## config.mk

```make
export PLATFORM = asap7
export DESIGN_NAME = btn_event_decoder
export DESIGN_NICKNAME = d
export VERILOG_FILES = /design/src/rtl/btn_event_decoder.sv
export SDC_FILE = /design/constraint.sdc
export NUM_CORES = 1
export LEC_CHECK = 0
export BUFFER_PORTS_ARGS = -buffer_cell BUFx4_ASAP7_75t_R
export CORE_MARGIN = 2
export CORE_UTILIZATION = 50
export CORNER = BC
export CTS_CLUSTER_DIAMETER = 25
export DETAILED_ROUTE_END_ITERATION = 10
export PLACE_DENSITY = 0.75
export SLEW_MARGIN = 40
export SYNTH_ARGS = -nofsm -noshare
export SYNTH_HDL_FRONTEND = slang
export SYNTH_SLANG_ARGS = --single-unit
```

## constraint.sdc

```tcl
# times in ps, capacitances in fF
create_clock -name clk -period 240 [get_ports clk]
set_input_delay 12 -clock clk [delete_from_list [all_inputs] [get_ports clk]]
set_output_delay 12 -clock clk [all_outputs]
set_load 5 [all_outputs]
```

## src/rtl/btn_event_decoder.sv

```systemverilog
`default_nettype none
// ============================================================================
// Module      : btn_event_decoder
// Description : Classifies a debounced button level into one-cycle events
//               (press, release, click, double click, long press) plus a
//               held level. One instance per button, directly downstream of
//               the debouncer.
// Revision    : 1.0 - initial release
// ----------------------------------------------------------------------------
// Ports
//   clk          in   1  system clock, rising edge
//   rst          in   1  asynchronous reset, active-low (release must be
//                        synchronised to clk upstream)
//   btn_in       in   1  debounced level, 1 = pressed, synchronous to clk
//   press        out  1  1-cycle pulse per 0->1 of the button
//   release_evt  out  1  1-cycle pulse per 1->0 of the button
//   click        out  1  1-cycle pulse, single short press confirmed
//   dclick       out  1  1-cycle pulse, second short press released
//   long_press   out  1  1-cycle pulse when a hold reaches LONG_CYCLES
//   held         out  1  level, high while in the LONG state
// ============================================================================
module btn_event_decoder #(
  parameter int LONG_CYCLES   = 1000,
  parameter int DCLICK_CYCLES = 200,
  parameter int CNT_W         = 16
) (
  input  logic clk,
  input  logic rst,
  input  logic btn_in,
  output logic press,
  // "release" is a reserved word in SystemVerilog, hence the suffix.
  output logic release_evt,
  output logic click,
  output logic dclick,
  output logic long_press,
  output logic held
);

  localparam logic [2:0] c_idle  = 3'd0;
  localparam logic [2:0] c_down1 = 3'd1;
  localparam logic [2:0] c_wait2 = 3'd2;
  localparam logic [2:0] c_down2 = 3'd3;
  localparam logic [2:0] c_long  = 3'd4;

  localparam logic [CNT_W-1:0] c_long_last   = CNT_W'(LONG_CYCLES - 1);
  localparam logic [CNT_W-1:0] c_dclick_last = CNT_W'(DCLICK_CYCLES - 1);
  localparam logic [CNT_W-1:0] c_cnt_one     = CNT_W'(1);

  logic [2:0]       state_q, state_d;
  logic [CNT_W-1:0] cnt_q, cnt_d;
  logic             btn_q;
  logic             press_q, press_d;
  logic             release_q, release_d;
  logic             click_q, click_d;
  logic             dclick_q, dclick_d;
  logic             long_q, long_d;
  logic             held_q, held_d;

  // State register, counter, input stage and output registers.
  always_ff @(posedge clk or negedge rst) begin
    if (!rst) begin
      state_q   <= c_idle;
      cnt_q     <= '0;
      btn_q     <= 1'b0;
      press_q   <= 1'b0;
      release_q <= 1'b0;
      click_q   <= 1'b0;
      dclick_q  <= 1'b0;
      long_q    <= 1'b0;
      held_q    <= 1'b0;
    end else begin
      state_q   <= state_d;
      cnt_q     <= cnt_d;
      btn_q     <= btn_in;
      press_q   <= press_d;
      release_q <= release_d;
      click_q   <= click_d;
      dclick_q  <= dclick_d;
      long_q    <= long_d;
      held_q    <= held_d;
    end
  end

  // Next-state logic. Level changes are tested before the counter limits so
  // that a press beats window expiry and a release beats the long threshold.
  always_comb begin
    state_d = state_q;
    case (state_q)
      c_idle:  if (btn_q) state_d = c_down1;
      c_down1: begin
        if (!btn_q)                    state_d = c_wait2;
        else if (cnt_q == c_long_last) state_d = c_long;
      end
      c_wait2: begin
        if (btn_q)                        state_d = c_down2;
        else if (cnt_q == c_dclick_last) state_d = c_idle;
      end
      c_down2: begin
        if (!btn_q)                    state_d = c_idle;
        else if (cnt_q == c_long_last) state_d = c_long;
      end
      c_long:  if (!btn_q) state_d = c_idle;
      default: state_d = c_idle;
    endcase

    // Counter restarts on every state change, otherwise saturates.
    if (state_d != state_q) cnt_d = '0;
    else if (&cnt_q)        cnt_d = cnt_q;
    else                    cnt_d = cnt_q + c_cnt_one;
  end

  // Output logic: event pulses are decoded from the transition being taken
  // and registered, so every output is a flop.
  always_comb begin
    press_d   = 1'b0;
    release_d = 1'b0;
    click_d   = 1'b0;
    dclick_d  = 1'b0;
    long_d    = 1'b0;
    case (state_q)
      c_idle:  press_d = btn_q;
      c_down1: begin
        release_d = !btn_q;
        long_d    = btn_q && (cnt_q == c_long_last);
      end
      c_wait2: begin
        press_d = btn_q;
        click_d = !btn_q && (cnt_q == c_dclick_last);
      end
      c_down2: begin
        release_d = !btn_q;
        dclick_d  = !btn_q;
        long_d    = btn_q && (cnt_q == c_long_last);
      end
      c_long:  release_d = !btn_q;
      default: ;
    endcase
    held_d = (state_d == c_long);
  end

  assign press       = press_q;
  assign release_evt = release_q;
  assign click       = click_q;
  assign dclick      = dclick_q;
  assign long_press  = long_q;
  assign held        = held_q;

endmodule
`default_nettype wire

```

After elaboration in Yosys (flattened, before gate mapping) --
Index checks and enable logic that the tools add are counted.
Cells by class: reductions and logical operators 8, mux-type cells 15, equal/unequal tests 9, add/subtract/negate cells 1
Operators by type and width (number):
- 16-bit two-way mux | 2
- 3-bit two-way mux | 7
- 16-bit by 1-bit adder with 16-bit output, second input constant | 1
- 16-bit by 10-bit == test with 1-bit output, second input constant | 1
- 16-bit by 8-bit == test with 1-bit output, second input constant | 1
- 16-bit AND reduction | 1
- 3-bit one-hot mux with 5 select lines | 1
- 3-bit by 2-bit == test with 1-bit output, second input constant | 2
- 3-bit == test, second input constant | 2
- 1-bit two-way mux | 5
- 2-bit OR reduction | 2
- 3-bit by 1-bit == test with 1-bit output, second input constant | 1
- 3-bit zero test | 1
- 3-bit != test | 1
- 3-bit OR reduction | 1
- 1-bit logical AND | 2
- 2-bit != test, second input constant | 1
- 1-bit zero test | 1
Word-level totals: output and inout bits 6, register bits after elaboration 26, word-level logic and storage cells 42, bits of input ports 3

Longest topological paths before layout --
Gate-level depths: netlist of the first run.
depth after elaboration 6, mapped depth 7, gate-level depth less buffers 5

Worst setup path after synthesis of the first run --
Ideal clock, no wire load.
path type register to register, start point register cnt_q[6], end point register cnt_q[12], path buffers 0, data required time 225.4 ps, setup time 14.6 ps, period minus slack after synthesis 190.0 ps, data arrival time 175.4 ps, setup slack 50.0 ps, stages on the path, launching flop included 6, cell sequence DFFASRHQNx1 -> OR5x1 -> OR2x6 -> OR3x1 -> XOR2x2 -> AND2x2
On the way: longest elaborated chain between the ends 6, elaborated cells between the ends (all ways) 14, classes of those cells add/sub: 1; eq/ne: 4; mux: 8; reduce/logical: 1
Ends and longest elaborated chain:
- start, declared | line 50 | logic [CNT_W-1:0] cnt_q, cnt_d;
- start signal, assigned | line 73 | cnt_q <= cnt_d;
- 16-bit by 10-bit == test with 1-bit output or 16-bit by 8-bit == test with 1-bit output (tied branches) | line 92, 100, 96
- 3-bit two-way mux, on equally long branches | line 92, 100, 96
- 3-bit two-way mux, on equally long branches | line 99, 91, 95
- 3-bit one-hot mux with 5 select lines | line 88 | case (state_q)
- 3-bit != test | line 107 | if (state_d != state_q) cnt_d = '0;
- 2-bit != test (no source line) or 16-bit two-way mux (tied branches)
Parallel ways exist; a longest one is shown, timed or not. The select of a mux whose other input is x is not followed. A chain may end at the register's enable or synchronous reset.

Final worst setup path of the first run --
start point register btn_q, end point register cnt_q[14]
On the way: longest elaborated chain between the ends 4, elaborated cells between the ends (all ways) 9, classes of those cells eq/ne: 2; mux: 7
Ends and longest elaborated chain:
- start, declared | line 51 | logic btn_q;
- start signal, assigned | line 74 | btn_q <= btn_in;
- 3-bit two-way mux, on equally long branches
- 3-bit one-hot mux with 5 select lines (*) | line 88
- 3-bit != test (*) | line 107
- 2-bit != test (no source line) or 16-bit two-way mux (tied branches)
Every way passes the cells marked *; elsewhere a longest branch is shown, timed or not.

==> results_tabular.tex, run 1 <==
\begin{tabular}{lr}
\hline
Metric & Value \\
\hline
\multicolumn{2}{l}{\textbf{Outcome}} \\
\quad Result of the run & completed \\
\multicolumn{2}{l}{\textbf{Global route}} \\
\quad Overall global routing resource usage & approximately 3.6\% \\
\quad Leftover overflow at the end of global routing & 0 \\
\quad Vias in the first global route & 1200 \\
\quad Largest net degree at the start of global routing & 26 \\
\quad Wire length of the first global-routing pass & 528 um \\
\multicolumn{2}{l}{\textbf{Power}} \\
\quad Static leakage & between 10 and 15 nW \\
\quad Total power of the final layout & roughly 0.22 mW \\
\quad Power density of the placed cells & 9440 nW/um\^{}2 \\
\quad Worst voltage drop across the vdd grid & 0.00361 V \\
\multicolumn{2}{l}{\textbf{Floorplan}} \\
\quad Starting density of the core & 53.8\% \\
\quad Total die area & roughly 110 sq um \\
\quad Y dimension of the die & about 10 um \\
\quad Horizontal die dimension & 10.3 um \\
\quad Core outline area & between 30 and 40 sq um \\
\quad Total I/O pin count & 9 \\
\quad Number of rows in the core area & 22 \\
\multicolumn{2}{l}{\textbf{Routing}} \\
\quad Total wire length & 308 um \\
\quad Post-detailed-route wirelength per cell & 1.45 um \\
\quad Iter 0 DRT Violations & 28 \\
\quad Via total after detailed routing & 1276 \\
\quad Iteration count of the initial detailed-routing pass & 3 \\
\quad Number of nets still failing antenna checks after routing & 0 \\
\quad DRC violation count after routing & 0 \\
\quad Routed via count divided by cell count & about 6 \\
\multicolumn{2}{l}{\textbf{Place}} \\
\quad IO buf count & 8 \\
\quad Final HPWL DP & 236 um \\
\quad Global placement routability congestion & roughly 0.52 \\
\multicolumn{2}{l}{\textbf{Critical path}} \\
\quad Worst reg-to-reg setup slack & 19 ps \\
\quad Maximum fanout encountered on the critical timing path & 16 \\
\quad Depth of the most critical reg-to-reg path & 5 \\
\quad Category of the most critical setup path & flip-flop to flip-flop \\
\quad Kind of capture point of the worst setup path & flip-flop \\
\quad CP Data Arrival Time & between 200 and 250 ps \\
\quad Endpoint required time on the critical path & about 270 ps \\
\quad Destination of the worst register-to-register timing path & cnt\_q[14] \\
\quad Kind of start point of the critical path & flip-flop \\
\quad Crit Reg-Reg Startpoint & btn\_q \\
\multicolumn{2}{l}{\textbf{Timing}} \\
\quad Final Cycle Share & roughly 92\% \\
\quad Worst slew margin relative to its limit & 69.8\% \\
\quad Slew of the pin with the lowest slew margin & 96.7 ps \\
\quad Hold Vio Cnt, Final & 0 \\
\quad Final slew viol count & 0 \\
\quad Max Clock Skew & 4.09 ps \\
\quad Time the final worst path needs with I/O delays and setup & 221 ps \\
\quad Maximum operating frequency & 4530 MHz \\
\quad Final setup TNS & 0 ps \\
\quad Final count of negative-setup-slack endpoints & 0 \\
\quad RSZ-0062 raised after global routing & false \\
\multicolumn{2}{l}{\textbf{CTS}} \\
\quad Clock latency on the worst-skew pair & 37 ps \\
\quad Hold buffers post-CTS & 4 \\
\quad Number of clock sinks seen by CTS & 25 \\
\quad Total clock buffers created by CTS & 3 \\
\quad Cell chosen for the clock root & BUFx2\_ASAP7\_75t\_R \\
\quad Setup repair bufs after CTS & 0 \\
\quad H-Tree Level Count & 1 \\
\quad Clock buffer depth & 2 \\
\quad CTS resizes & 0 \\
\quad Clock tree from TritonCTS & done \\
\quad Clk pin slew, worst setup/hold paths & 28 ps \\
\multicolumn{2}{l}{\textbf{Finish}} \\
\quad Diode insertion count for antenna repair & 0 \\
\quad Share of cells above drive strength 1 & 29.2\% \\
\quad Synthesis-to-layout area growth & 17.8\% \\
\quad Highest-count cells in the layout ignoring fill and taps & DFFASRHQNx1\_ASAP7\_75t\_R, TIEHIx1\_ASAP7\_75t\_R, OR3x1\_ASAP7\_75t\_R, INVx1\_ASAP7\_75t\_R \\
\quad Nets & 172 \\
\multicolumn{2}{l}{\textbf{Synthesis}} \\
\quad Cells after Synth & 129 \\
\quad Cell area after synthesis & around 20 sq um \\
\quad Sequential share of the synthesized area & around 47\% \\
\quad Number of warnings reported in the yosys synthesis log & 1 \\
\quad Count of cell types in the netlist & 31 \\
\quad Seq cells post-synth & 25 \\
\quad Syn avg cell area & between 0.15 and 0.2 sq um \\
\multicolumn{2}{l}{\textbf{Worst hold path}} \\
\quad Hold endpoint & btn\_q \\
\quad Critical hold path startpoint & btn\_in \\
\quad Worst hold-check path type & input port to flip-flop \\
\quad Hold Path Depth & 3 \\
\multicolumn{2}{l}{\textbf{Job}} \\
\quad Max-capacitance violation count & 0 \\
\hline
\end{tabular}
## cells in the mapped netlist
| library cell | n | area share (%) |
|---|---|---|
| AND2x2_ASAP7_75t_R | 8 | 3.5 |
| AND3x1_ASAP7_75t_R | 7 | 3.1 |
| AND3x2_ASAP7_75t_R | 2 | 1.0 |
| AND3x4_ASAP7_75t_R | 4 | 4.1 |
| AND4x1_ASAP7_75t_R | 3 | 1.5 |
| AND5x1_ASAP7_75t_R | 2 | 1.2 |
| AO21x1_ASAP7_75t_R | 5 | 2.2 |
| AO31x2_ASAP7_75t_R | 1 | 1.2 |
| AOI21x1_ASAP7_75t_R | 4 | 2.3 |
| BUFx3_ASAP7_75t_R | 2 | 0.87 |
| BUFx4f_ASAP7_75t_R | 1 | 0.58 |
| BUFx6f_ASAP7_75t_R | 1 | 0.73 |
| DFFASRHQNx1_ASAP7_75t_R | 25 | 47 |
| INVx1_ASAP7_75t_R | 11 | 2.4 |
| INVx4_ASAP7_75t_R | 1 | 0.44 |
| NAND2x1_ASAP7_75t_R | 7 | 3.1 |
| NAND3x1_ASAP7_75t_R | 1 | 0.80 |
| NOR2x1_ASAP7_75t_R | 5 | 2.2 |
| NOR2x2_ASAP7_75t_R | 1 | 0.73 |
| NOR3x1_ASAP7_75t_R | 1 | 0.80 |
| OA211x2_ASAP7_75t_R | 2 | 1.2 |
| OAI21x1_ASAP7_75t_R | 6 | 3.5 |
| OR2x2_ASAP7_75t_R | 2 | 0.87 |
| OR2x6_ASAP7_75t_R | 1 | 0.87 |
| OR3x1_ASAP7_75t_R | 13 | 5.7 |
| OR3x2_ASAP7_75t_R | 2 | 1.0 |
| OR4x1_ASAP7_75t_R | 3 | 1.5 |
| OR4x2_ASAP7_75t_R | 1 | 0.58 |
| OR5x1_ASAP7_75t_R | 1 | 0.58 |
| TIEHIx1_ASAP7_75t_R | 1 | 0.22 |
| XOR2x2_ASAP7_75t_R | 5 | 4.0 |
## metrics by stage
step,area [sq um],setup slack [ps],utilization (%),std cells,hold slack [ps]
CTS,23.6,20.7,63.4,212,2.16
detailed placement,23.0,23.1,61.8,204,19.1
global route,23.6,13.8,63.4,212,1.24
global placement,23.0,27.8,61.8,204,19.1
finish,23.6,19.4,63.4,212,2.73
floorplan,21.1,50.0,-,153,-4.90
## cell families (layout without fill, tap and decap cells)
| family | after synthesis | in the layout | share of synthesized area, % |
|---|---|---|---|
| simple gates | 64 | 64 | 33.1 |
| flops | 25 | 25 | 47.3 |
| xor+xnor | 5 | 5 | 4.01 |
| buf+inv | 16 | 31 | 5.03 |
| other cells | 1 | 25 | 0.218 |
| compound gates | 18 | 18 | 10.3 |
## critical path: stages (launching register included)
cell and delay [ps]:
DFFASRHQNx1_ASAP7_75t_R 65, INVx1_ASAP7_75t_R 22, OR3x1_ASAP7_75t_R 26, AO31x2_ASAP7_75t_R 17, NAND3x1_ASAP7_75t_R 44, AND3x2_ASAP7_75t_R 35
## final cells by class
class	instances	area, sq um
Inverter	12	0.569
Clock buffer	4	0.292
Fill cell	201	13.6
Sequential cell	25	9.48
Tie cell	25	1.09
Timing Repair Buffer	15	1.37
Multi-Input combinational cell	87	9.49
Tap cell	44	1.28
## sequential cells by signal, summed over array words and instances (netlist names)
name	cells
btn_q	1
click	1
cnt_q	16
dclick	1
held	1
long_press	1
press	1
release_evt	1
state_q	2
## metal layers
layer | vias to the layer above | global-route usage [%] | wire [um]
M1 | 496 | - | -
M2 | 716 | 8.57 | 130
M3 | 59 | 7.09 | 154
M4 | 5 | 1.04 | 20
M5 | 0 | 0.802 | 2
M6 | 0 | 0 | 0
M7 | - | 0 | 0
## worst max path at each step
stage,startpoint,end,slack [ps],depth (start not counted)
floorplan,cnt_q[6],cnt_q[12],50,5
global placement,btn_q,cnt_q[14],28,5
detailed placement,btn_q,cnt_q[14],23,5
CTS,btn_q,cnt_q[14],21,5
global route,cnt_q[6],cnt_q[14],14,5
finish,btn_q,cnt_q[14],19,5
## power by group
| part | internal [mW] | leakage [nW] | total, mW | switching, mW |
|---|---|---|---|---|
| clock network | 0.0224 | 0.174 | 0.0681 | 0.0457 |
| registers | 0.104 | 2.59 | 0.112 | 0.00828 |
| logic | 0.0186 | 8.12 | 0.0426 | 0.0240 |
Note: power is estimated with default switching activity, not from simulation.
==> run 2, diff against run 1 <==
- BUFFER_PORTS_ARGS: -buffer_cell BUFx4_ASAP7_75t_R -> -buffer_cell BUFx2_ASAP7_75t_R
==> run 2 against run 1 <==
Net effect: combinational power decreased by 2%; first-iteration DRC count fell by 32%; highest routed layer unchanged; wire length is 2.6% higher; via count up 2.4%; setup slack worse by 3.0 ps.
==> results_tabular.tex, run 2 (synthesis results as in run 1) <==
\begin{tabular}{lr}
\hline
Metric & Value \\
\hline
\multicolumn{2}{l}{\textbf{Critical path}} \\
\quad Destination of the worst register-to-register timing path & cnt\_q[14] \\
\quad Kind of start point of the critical path & flip-flop \\
\quad Crit Reg-Reg Startpoint & btn\_q \\
\quad Endpoint required time on the critical path & 267 ps (+2 ps) \\
\quad Beginning of the critical path & btn\_q \\
\quad Kind of capture point of the worst setup path & flip-flop \\
\quad Maximum fanout encountered on the critical timing path & 16 (unchanged) \\
\quad Category of the most critical setup path & flip-flop to flip-flop \\
\quad CP Data Arrival Time & 250 ps (+5 ps) \\
\quad Depth of the most critical reg-to-reg path & 5 (unchanged) \\
\quad Worst reg-to-reg setup slack & 16 ps (-3 ps) \\
\multicolumn{2}{l}{\textbf{Power}} \\
\quad Relative contribution of sequential cells to total power & 45.4\% (-4.9 points) \\
\quad Static leakage & 10.8 nW (-0.38\%) \\
\quad Power dissipated by switching net loads & 0.0796 mW (+2.1\%) \\
\quad Share of total power in combinational logic & 16.9\% (-2.2 points) \\
\quad Power density of the placed cells & 10400 nW/um\^{}2 (+11\%) \\
\quad Worst voltage drop across the vdd grid & 0.00376 V (+4.2\%) \\
\quad Sw frac & 32.3\% (-2.7 points) \\
\quad Power share of the clock group & 37.7\% (+7.1 points) \\
\quad Internal power of the cells & 0.167 mW (+15\%) \\
\multicolumn{2}{l}{\textbf{Routing}} \\
\quad Post-detailed-route wirelength per cell & 1.48 um (+2.1\%) \\
\quad DRC violation count after routing & 0 (unchanged) \\
\quad Iter 0 DRT Violations & 19 (-32\%) \\
\quad Via total after detailed routing & 1307 (+2.4\%) \\
\quad Routed via count divided by cell count & 6.14 (+1.9\%) \\
\quad Number of nets still failing antenna checks after routing & 0 (unchanged) \\
\quad Iteration count of the initial detailed-routing pass & 4 (+1) \\
\quad Total wire length & 316 um (+2.6\%) \\
\multicolumn{2}{l}{\textbf{Global route}} \\
\quad Largest net degree at the start of global routing & 26 (unchanged) \\
\quad Leftover overflow at the end of global routing & 0 (unchanged) \\
\quad Overall global routing resource usage & 3.75\% (+0.12 points) \\
\quad Wire length of the first global-routing pass & 538 um (+1.9\%) \\
\quad Vias in the first global route & 1189 (-0.92\%) \\
\multicolumn{2}{l}{\textbf{Finish}} \\
\quad Summed area of non-filler cells in the final layout & 23.6 sq um (unchanged) \\
\quad Synthesis-to-layout area growth & 17.8\% (unchanged) \\
\quad Top Registers & cnt\_q x16, state\_q x2 \\
\quad Share of cells above drive strength 1 & 29.6\% (+0.42 points) \\
\quad Number of flip-flops in the largest register & 16 (unchanged) \\
\quad Finished Layout Cells & 213 (+0.47\%) \\
\quad Most flops, register & cnt\_q \\
\quad Diode insertion count for antenna repair & 0 (unchanged) \\
\quad Nets & 173 (+0.58\%) \\
\quad Highest-count cells in the layout ignoring fill and taps & DFFASRHQNx1\_ASAP7\_75t\_R, TIEHIx1\_ASAP7\_75t\_R, BUFx2\_ASAP7\_75t\_R, OR3x1\_ASAP7\_75t\_R, INVx1\_ASAP7\_75t\_R \\
\multicolumn{2}{l}{\textbf{CTS}} \\
\quad Total clock buffers created by CTS & 3 (unchanged) \\
\quad Clock tree from TritonCTS & done \\
\quad Clock buffer depth & 2 (unchanged) \\
\quad Clock latency on the worst-skew pair & 37 ps (about the same) \\
\quad Clk pin slew, worst setup/hold paths & 31 ps (+3 ps) \\
\quad Number of clock sinks seen by CTS & 25 (unchanged) \\
\quad H-Tree Level Count & 1 (unchanged) \\
\quad Cell chosen for the clock root & BUFx2\_ASAP7\_75t\_R \\
\multicolumn{2}{l}{\textbf{Timing}} \\
\quad Max Clock Skew & 3.93 ps (-0.168 ps) \\
\quad Hold Vio Cnt, Final & 0 (unchanged) \\
\quad Slew of the pin with the lowest slew margin & 98.7 ps (+1.96 ps) \\
\quad Final setup TNS & 0 ps (unchanged) \\
\quad Final count of negative-setup-slack endpoints & 0 (unchanged) \\
\quad Final Cycle Share & 93.2\% (+1.3 points) \\
\quad Worst slew margin relative to its limit & 69.2\% (-0.61 points) \\
\quad Time the final worst path needs with I/O delays and setup & 224 ps (+3.05 ps) \\
\quad Final slew viol count & 0 (unchanged) \\
\quad RSZ-0062 raised after global routing & false \\
\quad Maximum operating frequency & 4470 MHz (-1.4\%) \\
\multicolumn{2}{l}{\textbf{Worst hold path}} \\
\quad Worst hold-check path type & input port to asynchronous set/reset pin \\
\multicolumn{2}{l}{\textbf{Outcome}} \\
\quad Result of the run & completed \\
\multicolumn{2}{l}{\textbf{Floorplan}} \\
\quad Total die area & 107 sq um (unchanged) \\
\quad Y dimension of the die & 10.3 um (unchanged) \\
\quad Number of rows in the core area & 22 (unchanged) \\
\quad Starting density of the core & 53.8\% (unchanged) \\
\quad Horizontal die dimension & 10.3 um (unchanged) \\
\quad Core outline area & 37.2 sq um (unchanged) \\
\quad Total I/O pin count & 9 (unchanged) \\
\multicolumn{2}{l}{\textbf{Place}} \\
\quad Final HPWL DP & 240 um (+1.7\%) \\
\quad Number of placed instances with taps included & 204 (unchanged) \\
\quad Cell area after placement & 22.8 sq um (-1.0\%) \\
\quad IO buf count & 8 (unchanged) \\
\quad Global placement routability congestion & 0.514 (-1.8\%) \\
\multicolumn{2}{l}{\textbf{Job}} \\
\quad Max-capacitance violation count & 0 (unchanged) \\
\hline
\end{tabular}
## run 2: cell count changes in the layout (fill, tap and decap cells not counted)
cell	previous run	this run
BUFx2_ASAP7_75t_R	8	16
BUFx12_ASAP7_75t_R	0	1
BUFx4_ASAP7_75t_R	8	0
## run 2: timing repair
action	in CTS	in global routing
hold endpoints to repair	26	0
gates resized for setup	0	0
hold buffers	5	0
setup buffers	0	0
## run 2: through the flow
stage                     hold slack (ps)  util [%]  power [mW]  setup slack [ps]
after CTS                            4.47      63.4       0.248              18.1
after detailed placement             14.4      61.2       0.155              21.7
after global routing                 3.59      63.4       0.254              11.4
final                                3.98      63.4       0.246              16.4
after floorplan                     -4.90         -       0.149              50.0
after global placement               14.5      61.2       0.154              28.0
## run 2: how the worst max path moves through the flow
stage	to	slack, ps	cells after the start
after floorplan	cnt_q[12]	50	5
final	cnt_q[14]	16	5
after global placement	cnt_q[14]	28	5
after global routing	cnt_q[14]	11	5
after detailed placement	cnt_q[14]	22	5
after CTS	cnt_q[9]	18	5
## run 2: critical path: stages (launching register included)
cell and delay [ps]:
DFFASRHQNx1_ASAP7_75t_R 66, INVx1_ASAP7_75t_R 22, OR3x1_ASAP7_75t_R 26, AO31x2_ASAP7_75t_R 16, NAND3x1_ASAP7_75t_R 44, AND3x2_ASAP7_75t_R 35
## run 2: layout make-up
cell class              count  area [sq um]
fillers                   187          13.6
multi-input cells          87          9.49
flip-flops and latches     25          9.48
well taps                  44          1.28
repair buffers             16          1.21
tie cells                  25          1.09
inverters                  12         0.569
clock buffers               4         0.452
## run 2: power by group through the flow
stage          Combinational [mW]  Clock (mW)  Sequential, mW
2_1_floorplan              0.0348           0           0.114
3_5_place_dp               0.0399           0           0.115
6_report                   0.0416      0.0928           0.112
4_1_cts                    0.0418      0.0939           0.112
5_1_grt                    0.0439      0.0979           0.112
3_3_place_gp               0.0393           0           0.115
## run 2: layer usage
metal,routed length [um],vias up,GRT usage [%]
M7,0,-,0
M6,0,0,0
M5,5,0,1.03
M4,17,7,1.04
M3,152,47,7.18
M2,141,755,8.90
M1,-,498,-
==> run 3, diff against run 2 <==
- PLACE_DENSITY: 0.75 -> unset
- PLACE_DENSITY_LB_ADDON: unset -> 0.12
==> run 3 against run 2 <==
Net effect: global-route usage is 0.071 points lower; die area stayed put; sequential cell count stayed put; first-iteration DRC count is 74% higher; sequential power hardly changed; sequential share of layout area is 0.43 points higher.
==> results_tabular.tex, run 3 (synthesis results as in run 1) <==
\begin{tabular}{lr}
\hline
Metric & Value \\
\hline
\multicolumn{2}{l}{\textbf{Finish}} \\
\quad Finished Layout Cells & 212 (-0.47\%) \\
\quad Top Registers & cnt\_q x16, state\_q x2 \\
\quad Diode insertion count for antenna repair & 0 (unchanged) \\
\quad Nets & 172 (-0.58\%) \\
\quad Synthesis-to-layout area growth & 16.5\% \\
\quad Most flops, register & cnt\_q \\
\quad Highest-count cells in the layout ignoring fill and taps & DFFASRHQNx1\_ASAP7\_75t\_R, TIEHIx1\_ASAP7\_75t\_R, BUFx2\_ASAP7\_75t\_R, OR3x1\_ASAP7\_75t\_R, INVx1\_ASAP7\_75t\_R \\
\quad Number of flip-flops in the largest register & 16 (unchanged) \\
\quad Share of cells above drive strength 1 & 29.2\% (-0.42 points) \\
\multicolumn{2}{l}{\textbf{Power}} \\
\quad Power share of the clock group & 30.9\% (-6.8 points) \\
\quad Sw frac & 35.2\% (+2.8 points) \\
\quad Relative contribution of sequential cells to total power & 50.7\% (+5.3 points) \\
\quad Static leakage & 10.6 nW (-2.3\%) \\
\quad Worst voltage drop across the vdd grid & 0.00313 V (-17\%) \\
\quad Power density of the placed cells & 9480 nW/um\^{}2 (-9.3\%) \\
\quad Share of total power in combinational logic & 18.5\% (+1.6 points) \\
\quad Internal power of the cells & 0.143 mW (-14\%) \\
\quad Power dissipated by switching net loads & 0.0777 mW (-2.4\%) \\
\multicolumn{2}{l}{\textbf{Critical path}} \\
\quad CP Data Arrival Time & 248 ps (-3 ps) \\
\quad Endpoint required time on the critical path & 264 ps (-3 ps) \\
\quad Kind of capture point of the worst setup path & flip-flop \\
\quad Maximum fanout encountered on the critical timing path & 16 (unchanged) \\
\quad Kind of start point of the critical path & flip-flop \\
\quad Category of the most critical setup path & flip-flop to flip-flop \\
\multicolumn{2}{l}{\textbf{Place}} \\
\quad Final HPWL DP & 235 um (-2.2\%) \\
\quad Number of placed instances with taps included & 203 (-0.49\%) \\
\quad Global placement routability congestion & 0.519 (+0.91\%) \\
\quad IO buf count & 8 (unchanged) \\
\multicolumn{2}{l}{\textbf{CTS}} \\
\quad Setup repair bufs after CTS & 0 (unchanged) \\
\quad Clk pin slew, worst setup/hold paths & 30 ps (about the same) \\
\quad Clock tree from TritonCTS & done \\
\quad Cell chosen for the clock root & BUFx2\_ASAP7\_75t\_R \\
\quad H-Tree Level Count & 1 (unchanged) \\
\quad CTS resizes & 0 (unchanged) \\
\quad Clock latency on the worst-skew pair & 36 ps (about the same) \\
\quad Number of clock sinks seen by CTS & 25 (unchanged) \\
\quad Total clock buffers created by CTS & 3 (unchanged) \\
\quad Clock buffer depth & 2 (unchanged) \\
\multicolumn{2}{l}{\textbf{Routing}} \\
\quad Total wire length & 311 um (-1.6\%) \\
\quad Post-detailed-route wirelength per cell & 1.47 um (-1.1\%) \\
\quad DRC violation count after routing & 0 (unchanged) \\
\quad Iteration count of the initial detailed-routing pass & 2 (-2) \\
\quad Via total after detailed routing & 1271 (-2.8\%) \\
\quad Number of nets still failing antenna checks after routing & 0 (unchanged) \\
\quad Iter 0 DRT Violations & 33 (+14) \\
\quad Routed via count divided by cell count & 6.00 (-2.3\%) \\
\multicolumn{2}{l}{\textbf{Worst hold path}} \\
\quad Worst hold-check path type & input port to asynchronous set/reset pin \\
\multicolumn{2}{l}{\textbf{Timing}} \\
\quad Time the final worst path needs with I/O delays and setup & 223 ps (-0.230 ps) \\
\quad Final slew viol count & 0 (unchanged) \\
\quad Final setup TNS & 0 ps (unchanged) \\
\quad Final count of negative-setup-slack endpoints & 0 (unchanged) \\
\quad Max Clock Skew & 3.74 ps (-0.188 ps) \\
\quad Final Cycle Share & 93.1\% (-0.096 points) \\
\quad Worst slew margin relative to its limit & 68.9\% (-0.30 points) \\
\quad Maximum operating frequency & 4480 MHz (+0.10\%) \\
\quad RSZ-0062 raised after global routing & false \\
\quad Hold Vio Cnt, Final & 0 (unchanged) \\
\quad Slew of the pin with the lowest slew margin & 99.7 ps (+0.973 ps) \\
\multicolumn{2}{l}{\textbf{Floorplan}} \\
\quad Starting density of the core & 53.8\% (unchanged) \\
\quad Core outline area & 37.2 sq um (unchanged) \\
\quad Total I/O pin count & 9 (unchanged) \\
\quad Total die area & 107 sq um (unchanged) \\
\quad Y dimension of the die & 10.3 um (unchanged) \\
\quad Horizontal die dimension & 10.3 um (unchanged) \\
\quad Number of rows in the core area & 22 (unchanged) \\
\multicolumn{2}{l}{\textbf{Global route}} \\
\quad Wire length of the first global-routing pass & 538 um (unchanged) \\
\quad Largest net degree at the start of global routing & 26 (unchanged) \\
\quad Vias in the first global route & 1186 (-0.25\%) \\
\quad Overall global routing resource usage & 3.68\% (-0.071 points) \\
\quad Leftover overflow at the end of global routing & 0 (unchanged) \\
\multicolumn{2}{l}{\textbf{Job}} \\
\quad Max-capacitance violation count & 0 (unchanged) \\
\multicolumn{2}{l}{\textbf{Outcome}} \\
\quad Result of the run & completed \\
\hline
\end{tabular}
[run 3: cell types whose count changed in the layout (fill, tap and decap cells not counted), sizes merged]
| cell | previous run | this run |
|---|---|---|
| BUF | 20 | 19 |
[run 3: power by group through the flow]
stage               logic, mW  clock network, mW  registers [mW]
floorplan              0.0348                  0           0.114
global placement       0.0386                  0           0.115
detailed placement     0.0389                  0           0.115
CTS                    0.0407             0.0683           0.112
global route           0.0430             0.0738           0.113
finish                 0.0408             0.0682           0.112
[run 3: layout make-up]
type | instances | area, sq um
Timing Repair Buffer | 15 | 1.12
Multi-Input combinational cell | 87 | 9.49
Sequential cell | 25 | 9.48
Clock buffer | 4 | 0.292
Tie cell | 25 | 1.09
Tap cell | 44 | 1.28
Inverter | 12 | 0.569
Fill cell | 216 | 13.9
[run 3: timing repair]
action,CTS,global route
endpoints found under the hold margin,26,0
endpoints found under the setup margin,0,0
hold buffers,5,0
[run 3: worst max-delay path, cell delays in order, from the launching register on]
cell                     delay [ps]
DFFASRHQNx1_ASAP7_75t_R          64
INVx1_ASAP7_75t_R                22
OR3x1_ASAP7_75t_R                25
AO31x2_ASAP7_75t_R               16
NAND3x1_ASAP7_75t_R              44
AND3x2_ASAP7_75t_R               35
[run 3: final timing paths]
check                       endpoint  slack [ps]  cells past startpoint  startpoint
setup / recovery           cnt_q[14]          17                      5       btn_q
setup reg to reg           cnt_q[14]          17                      5       btn_q
hold / removal             cnt_q[13]           6                      3         rst
hold reg to reg                 held          53                      1       btn_q
max in group asynchronous   cnt_q[9]         217                      3         rst
min in group clk               btn_q           7                      4      btn_in
[run 3: layer usage]
| metal | wire length, um | global-route usage, % | vias up |
|---|---|---|---|
| M7 | 0 | 0 | - |
| M3 | 159 | 7.49 | 54 |
| M6 | 0 | 0 | 0 |
| M1 | - | - | 496 |
| M4 | 23 | 1.19 | 9 |
| M5 | 4 | 0.916 | 0 |
| M2 | 123 | 8.14 | 712 |
[run 3: metrics by stage]
stage	setup slack, ps	cell area (sq um)	hold WS, ps	utilization, %	power (mW)
2_1_floorplan	50.0	21.1	-4.90	-	0.149
3_3_place_gp	28.4	22.7	13.2	60.9	0.154
3_5_place_dp	24.7	22.7	13.3	60.9	0.154
4_1_cts	19.8	23.3	6.46	62.7	0.221
5_1_grt	11.0	23.3	5.04	62.7	0.229
6_report	16.6	23.3	5.56	62.7	0.221
